$ cat src/rtl/rf_pkg.sv
// rtl/rf_pkg.sv - shared widths, dump FSM state type and immediate extension helper
package rf_pkg;

    localparam int RF_DATA_W = 32;
    localparam int RF_ADDR_W = 5;
    localparam int RF_IMM_W  = 16;

    typedef enum logic {
        IDLE   = 1'b0,
        STREAM = 1'b1
    } dump_state_e;

    // Default-width immediate extension, shared with the branch/offset datapath
    function automatic logic [RF_DATA_W-1:0] sext_imm(input logic [RF_IMM_W-1:0] imm,
                                                      input logic                sext);
        return {{(RF_DATA_W-RF_IMM_W){sext & imm[RF_IMM_W-1]}}, imm};
    endfunction

endpackage

$ cat src/rtl/rf_dump_ctrl.sv
// rtl/rf_dump_ctrl.sv - register dump engine: streams every register as valid/ready beats
// Beat data is captured from the array at the load edge, so later writes never alter a held beat.
module rf_dump_ctrl
    import rf_pkg::*;
#(
    parameter int DATA_W = RF_DATA_W,
    parameter int ADDR_W = RF_ADDR_W
) (
    input  logic              clk,
    input  logic              rst_n,
    input  logic              dump_req,
    input  logic              dump_ready,
    output logic              dump_busy,
    output logic              dump_valid,
    output logic [ADDR_W-1:0] dump_idx,
    output logic [DATA_W-1:0] dump_data,
    output logic              dump_last,
    output logic [ADDR_W-1:0] rd_idx,
    input  logic [DATA_W-1:0] rd_data
);

    localparam logic [ADDR_W-1:0] LAST_IDX = '1;

    dump_state_e       state_q, state_d;
    logic [ADDR_W-1:0] idx_q, idx_d;
    logic [DATA_W-1:0] data_q, data_d;

    always_ff @(posedge clk or negedge rst_n) begin
        if (!rst_n) begin
            state_q <= IDLE;
            idx_q   <= '0;
            data_q  <= '0;
        end else begin
            state_q <= state_d;
            idx_q   <= idx_d;
            data_q  <= data_d;
        end
    end

    always_comb begin
        state_d = state_q;
        idx_d   = idx_q;
        data_d  = data_q;
        // Look-ahead read of the next register so a handshake reloads with no bubble
        rd_idx  = idx_q + ADDR_W'(1);
        case (state_q)
            IDLE: begin
                if (dump_req) begin
                    state_d = STREAM;
                    idx_d   = '0;
                    data_d  = '0;
                end
            end
            STREAM: begin
                if (dump_ready) begin
                    if (idx_q == LAST_IDX) begin
                        state_d = IDLE;
                        idx_d   = '0;
                        data_d  = '0;
                    end else begin
                        idx_d  = rd_idx;
                        data_d = rd_data;
                    end
                end
            end
            default: state_d = IDLE;
        endcase
    end

    assign dump_busy  = (state_q == STREAM);
    assign dump_valid = (state_q == STREAM);
    assign dump_idx   = idx_q;
    assign dump_data  = data_q;
    assign dump_last  = dump_valid && (idx_q == LAST_IDX);

endmodule

$ cat src/rtl/regfile_pipe.sv
// rtl/regfile_pipe.sv - 2R/1W register file with r0 = 0, operand-B select and dump engine
// Define RF_BYPASS_EN for same-cycle write-through forwarding onto the read ports.
module regfile_pipe
    import rf_pkg::*;
#(
    parameter int DATA_W = RF_DATA_W,
    parameter int ADDR_W = RF_ADDR_W,
    parameter int IMM_W  = RF_IMM_W
) (
    input  logic              clk,
    input  logic              rst_n,
    input  logic [ADDR_W-1:0] rs_addr,
    input  logic [ADDR_W-1:0] rt_addr,
    output logic [DATA_W-1:0] rs_data,
    output logic [DATA_W-1:0] rt_data,
    output logic [DATA_W-1:0] op_b,
    input  logic [IMM_W-1:0]  imm,
    input  logic              imm_sext,
    input  logic              alu_src,
    input  logic              we,
    input  logic [ADDR_W-1:0] waddr,
    input  logic [DATA_W-1:0] wdata,
    input  logic              dump_req,
    output logic              dump_busy,
    output logic              dump_valid,
    input  logic              dump_ready,
    output logic [ADDR_W-1:0] dump_idx,
    output logic [DATA_W-1:0] dump_data,
    output logic              dump_last
);

    localparam int DEPTH = 2**ADDR_W;

    logic [DATA_W-1:0] regs_q [DEPTH];
    logic [DATA_W-1:0] rs_arr, rt_arr, imm_ext, dump_rd_data;
    logic [ADDR_W-1:0] dump_rd_idx;
    logic              wr_en;

    assign wr_en = we && (waddr != '0);

    always_ff @(posedge clk or negedge rst_n) begin
        if (!rst_n) begin
            for (int i = 0; i < DEPTH; i++) begin
                regs_q[i] <= '0;
            end
        end else if (wr_en) begin
            regs_q[waddr] <= wdata;
        end
    end

    assign rs_arr = (rs_addr == '0) ? '0 : regs_q[rs_addr];
    assign rt_arr = (rt_addr == '0) ? '0 : regs_q[rt_addr];

`ifdef RF_BYPASS_EN
    assign rs_data = (wr_en && (waddr == rs_addr)) ? wdata : rs_arr;
    assign rt_data = (wr_en && (waddr == rt_addr)) ? wdata : rt_arr;
`else
    assign rs_data = rs_arr;
    assign rt_data = rt_arr;
`endif

    generate
        if (DATA_W > IMM_W) begin : g_ext
            assign imm_ext = {{(DATA_W-IMM_W){imm_sext & imm[IMM_W-1]}}, imm};
        end else begin : g_noext
            assign imm_ext = imm;
        end
    endgenerate

    assign op_b = alu_src ? imm_ext : rt_data;

    // Dump port reads the raw array: forwarding never leaks into a snapshot
    assign dump_rd_data = regs_q[dump_rd_idx];

    rf_dump_ctrl #(
        .DATA_W(DATA_W),
        .ADDR_W(ADDR_W)
    ) u_dump_ctrl (
        .clk       (clk),
        .rst_n     (rst_n),
        .dump_req  (dump_req),
        .dump_ready(dump_ready),
        .dump_busy (dump_busy),
        .dump_valid(dump_valid),
        .dump_idx  (dump_idx),
        .dump_data (dump_data),
        .dump_last (dump_last),
        .rd_idx    (dump_rd_idx),
        .rd_data   (dump_rd_data)
    );

endmodule
$ cat config.mk
export PLATFORM = asap7
export DESIGN_NAME = regfile_pipe
export DESIGN_NICKNAME = d
export VERILOG_FILES = /design/src/rtl/rf_pkg.sv /design/src/rtl/rf_dump_ctrl.sv /design/src/rtl/regfile_pipe.sv
export SDC_FILE = /design/constraint.sdc
export NUM_CORES = 2
export LEC_CHECK = 0
export BUFFER_PORTS_ARGS = -buffer_cell BUFx2_ASAP7_75t_R
export CORE_MARGIN = 1
export CORE_UTILIZATION = 30
export CORNER = BC
export CTS_CLUSTER_DIAMETER = 15
export DETAILED_ROUTE_END_ITERATION = 16
export GPL_ROUTABILITY_DRIVEN = 1
export PLACE_DENSITY = 0.46
export SYNTH_ARGS = -nofsm -noshare
export SYNTH_HDL_FRONTEND = slang
export SYNTH_HIERARCHICAL = 1
export SYNTH_MINIMUM_KEEP_SIZE = 0
export SYNTH_SLANG_ARGS = --single-unit
$ cat constraint.sdc
# times in ps, capacitances in fF
create_clock -name clk -period 580 [get_ports clk]
set_input_delay 116 -clock clk [delete_from_list [all_inputs] [get_ports clk]]
set_output_delay 116 -clock clk [all_outputs]
set_load 5 [all_outputs]
==> qor.log <==
INFO  layout         multi_input_area=611squm
INFO  synthesis      ys_seq_area_frac=0.355
INFO  die            die_height=62.6um
INFO  layout         diodes=0
INFO  setup_path     critPathMaxStageDelay=50ps
INFO  die            die-width=62.6um
INFO  clocking       clock_tree.root_cell=BUFx16f_ASAP7_75t_R
INFO  route          dr.first_iter.drc_count=2,965
INFO  clocking       htree_levels=3
INFO  clocking       numCtsBuffers=70
INFO  layout         final_core_util=0.323
INFO  route          num_vias=96,139
INFO  layout         syn_to_final_growth=7.52%
INFO  place          gp_routability_congestion=0.592
INFO  power          power.combinational.fraction=0.489
INFO  power          switching_share=0.390
INFO  layout         final-seq-area=390squm
INFO  layout         nNetsFinal=9,736
INFO  power          power_frac_seq=0.301
INFO  timing         hold_violations=0
INFO  power          power.density_cell_area=12,000nW/um^2
INFO  die            fp.coreArea=3660squm
INFO  layout         layout-drive-gt1-share=0.239
INFO  route          viasPerCell=9.25
INFO  clocking       ctsLongestPathBuffers=4
INFO  setup_path     worst-endpoint-arrival=461ps
INFO  layout         fillerInstances=17,630
INFO  synthesis      synth_top_cell_area_share=0.355
INFO  setup_path     worst-path-buf-inv=4
INFO  route          post_drt_wl_per_cell=4.33um
INFO  place          total_half_perimeter_wirelength_after_legalization_and_detailed_placement=28,400um
INFO  setup_path     timing.critical_path.slowest_stage_cell=OR3x1_ASAP7_75t_R
INFO  timing         setup_repair_after_global_routing_missed_its_margin=true
INFO  timing         layout_worst_path_cycle_share=0.995
INFO  clocking       clk_pin_slew=12ps
INFO  timing         maxSlewViolCount=0
INFO  synthesis      syn-instance-count=8,982
INFO  power          power.leakage=626nW
INFO  timing         finalWorstSetupSlack=2.62ps
INFO  power          max-vdd-ir-drop=4.06mV
INFO  grt            grt_start_max_net_pins=84
INFO  die            die_area=3920squm
INFO  setup_path     regToRegSetupSlack=95ps
INFO  route          routed_wirelength=45,000um
INFO  route          drt_first_pass_iters=5
INFO  clocking       clk_latency=100ps
INFO  setup_path     critPathMostFrequentCell=BUFx2_ASAP7_75t_R
INFO  grt            groute.usage.overall=0.132
INFO  timing         setup_viol=0
INFO  synthesis      ys.warnings.count=33
INFO  hold_path      timing.hold.worst.class=input pin to asynchronous set/reset pin
INFO  timing         post-route-min-period=577ps
INFO  synthesis      synth.area.top_cells=DFFASRHQNx1_ASAP7_75t_R 35%, AO21x1_ASAP7_75t_R 13%, OA211x2_ASAP7_75t_R 12%
INFO  setup_path     timing.critical_path.cells=BUFx2 > INVx3 > BUFx6f > OR3x1 > AO221x1 > AND2x2 > AO21x1 > BUFx2
INFO  clocking       cts_tree=built
INFO  power          share_clk_of_total_power=0.210
INFO  run            max-cap-violations=0
INFO  synthesis      post_synth.cell_area_avg=0.123squm
INFO  setup_path     worstReg2RegStart=u_dump_ctrl/dump_idx[0]
INFO  setup_path     critical_path.top_delay_family=buffers and inverters
INFO  timing         clock_skews=13.9ps
INFO  place          buffer_ports.inserted=205
INFO  die            floorplan.rows=224
INFO  synthesis      post-synth-top-area-cell=DFFASRHQNx1_ASAP7_75t_R
INFO  clocking       cts_sinks=1,030
INFO  setup_path     timing.setup.critical_path_class=input pin to output pin
INFO  die            boundaryPins=206
INFO  setup_path     endpoint_kind=output pin
INFO  grt            grt_pass1_wl=59,600um
INFO  synthesis      ys_seq_elements=1,030
INFO  power          switchingPower=0.00555W
INFO  timing         fmaxAchievable=1.73GHz
INFO  route          route.detailed.drc=0
INFO  timing         remaining_max_slew_budget_at_the_tightest_pin=0.0458
INFO  grt            grt-ovfl-total=0
INFO  setup_path     crit_path_max_fanout=37
INFO  timing         worst-slew-pin-transition=305ps
INFO  setup_path     critical_path.reg2reg.endpoint=u_dump_ctrl/dump_data[25]
INFO  power          internal-power=0.00867W
INFO  synthesis      yosysUniqueCellTypes=38
INFO  synthesis      synth_area=1100squm
INFO  setup_path     start_kind=input pin
INFO  outcome        run_status=finished clean
INFO  die            start_util=0.301
INFO  route          antenna_violating_nets_post_route=0
INFO  grt            grt_pass1_vias=76,795
INFO  place          preCtsSetupSlack=-23.0ps
INFO  setup_path     cp_data_required_time=464ps
INFO  setup_path     worstRegToRegCells=10
[stage by stage]
step	hold WS [ps]	area, sq um	TNS [ps]	instances	power (W)
final	33.8	1180	0	10390	0.0142
after global placement	46.5	1150	-7.40	10264	0.0112
after floorplan	51.2	1150	0	10010	0.00974
after CTS	12.5	1180	0	10387	0.0142
after global routing	26.2	1180	-14.7	10390	0.0146
after detailed placement	46.7	1150	-95.0	10264	0.0112
[sequential cells by signal, summed over array words and instances, names as in the netlist]
register / cells
u_dump_ctrl/dump_data: 32
regs_q: 992
u_dump_ctrl/dump_idx: 5
u_dump_ctrl/dump_busy: 1
[power by group through the flow]
stage / clock, W / combinational (W) / sequential, W
2_1_floorplan: 0 / 0.00554 / 0.00420
3_3_place_gp: 0 / 0.00687 / 0.00432
3_5_place_dp: 0 / 0.00689 / 0.00431
4_1_cts: 0.00300 / 0.00691 / 0.00427
5_1_grt: 0.00309 / 0.00720 / 0.00432
6_report: 0.00299 / 0.00696 / 0.00428
[worst max-delay path by stage]
| stage | startpoint | end | slack, ps | cells past startpoint |
|---|---|---|---|---|
| after detailed placement | rt_addr[1] | rt_data[30] | -23 | 9 |
| after floorplan | rt_addr[0] | op_b[16] | 166 | 10 |
| final | rt_addr[2] | op_b[30] | 3 | 8 |
| after global routing | rt_addr[1] | op_b[7] | -4 | 9 |
| after CTS | rt_addr[1] | op_b[30] | 5 | 9 |
| after global placement | rt_addr[1] | op_b[30] | -4 | 9 |
[routing by layer]
metal,GRT usage,wire length [um]
M2,0.301,16300
M3,0.276,22100
M4,0.0356,4940
M5,0.0276,1510
M6,0.00181,65
M7,0.000168,6
[cells in the final DEF, fill, tap and decap left out, drive strengths merged]
| master | synthesis | layout |
|---|---|---|
| AND4 | 5 | 5 |
| OA21 | 113 | 113 |
| AO221 | 73 | 73 |
| OR4 | 2 | 2 |
| AOI221 | 35 | 35 |
| CKINVDC | 0 | 2 |
| AND3 | 112 | 112 |
| BUF | 943 | 629 |
| XOR2 | 1 | 1 |
| AOI22 | 64 | 64 |
| OA33 | 22 | 22 |
| AND5 | 1 | 1 |
| AOI21 | 12 | 12 |
| TIEHI | 2 | 1030 |
| XNOR2 | 2 | 2 |
| NOR2 | 1071 | 1071 |
| OAI21 | 36 | 36 |
| AO33 | 11 | 11 |
| OR2 | 43 | 43 |
| AO32 | 70 | 70 |
| OA211 | 1139 | 1139 |
| AO22 | 6 | 6 |
| INV | 662 | 680 |
| OAI22 | 5 | 5 |
| AO21 | 1603 | 1603 |
| OR3 | 463 | 463 |
| AND2 | 287 | 287 |
| AO31 | 6 | 6 |
| NAND2 | 1144 | 1144 |
| DFFASRHQN | 1030 | 1030 |
| OA22 | 19 | 19 |
[logic make-up (layout without fill, tap and decap cells)]
kind of cell,count (synthesis),after routing,share of synthesized area
DFF,1030,1030,0.355
other,2,1030,0.0000794
and+or+nand+nor,3128,3128,0.249
xor gates and xnor gates,3,3,0.000437
AOI/OAI and AO/OA,3214,3214,0.305
buffers and inverters,1605,1311,0.0906
[timing repair]
item	4_1_cts	5_1_grt
setup buffers	0	2
pin swaps	0	3
resized for setup	3	7
hold endpoints to repair	1	0
endpoints found under the setup margin	15	27
hold buffers	1	0
[cell usage after synthesis (all sizes together)]
| cell type | instances |
|---|---|
| OA211 | 1139 |
| DFFASRHQN | 1030 |
| OR2 | 43 |
| AOI21 | 12 |
| NAND2 | 1144 |
| AO33 | 11 |
| AO221 | 73 |
| AO22 | 6 |
| TIEHI | 2 |
| OA22 | 19 |
| BUF | 943 |
| OAI21 | 36 |
| OR3 | 463 |
| OA21 | 113 |
| XOR2 | 1 |
| OAI22 | 5 |
| XNOR2 | 2 |
| INV | 662 |
| AO21 | 1603 |
| AND3 | 112 |
| AND5 | 1 |
| AOI22 | 64 |
| OA33 | 22 |
| AND2 | 287 |
| AOI221 | 35 |
| AND4 | 5 |
| AO32 | 70 |
| OR4 | 2 |
| AO31 | 6 |
| NOR2 | 1071 |
[cell type report]
type | instances | share of cell area
clock inverter | 20 | 0.00193
timing repair buffer | 527 | 0.0423
multi-input combinational | 6345 | 0.516
tap | 674 | 0.0166
sequential | 1030 | 0.330
inverter | 662 | 0.0248
tie | 1030 | 0.0380
clock buffer | 102 | 0.0303
Power figures use the tool's default switching activity.
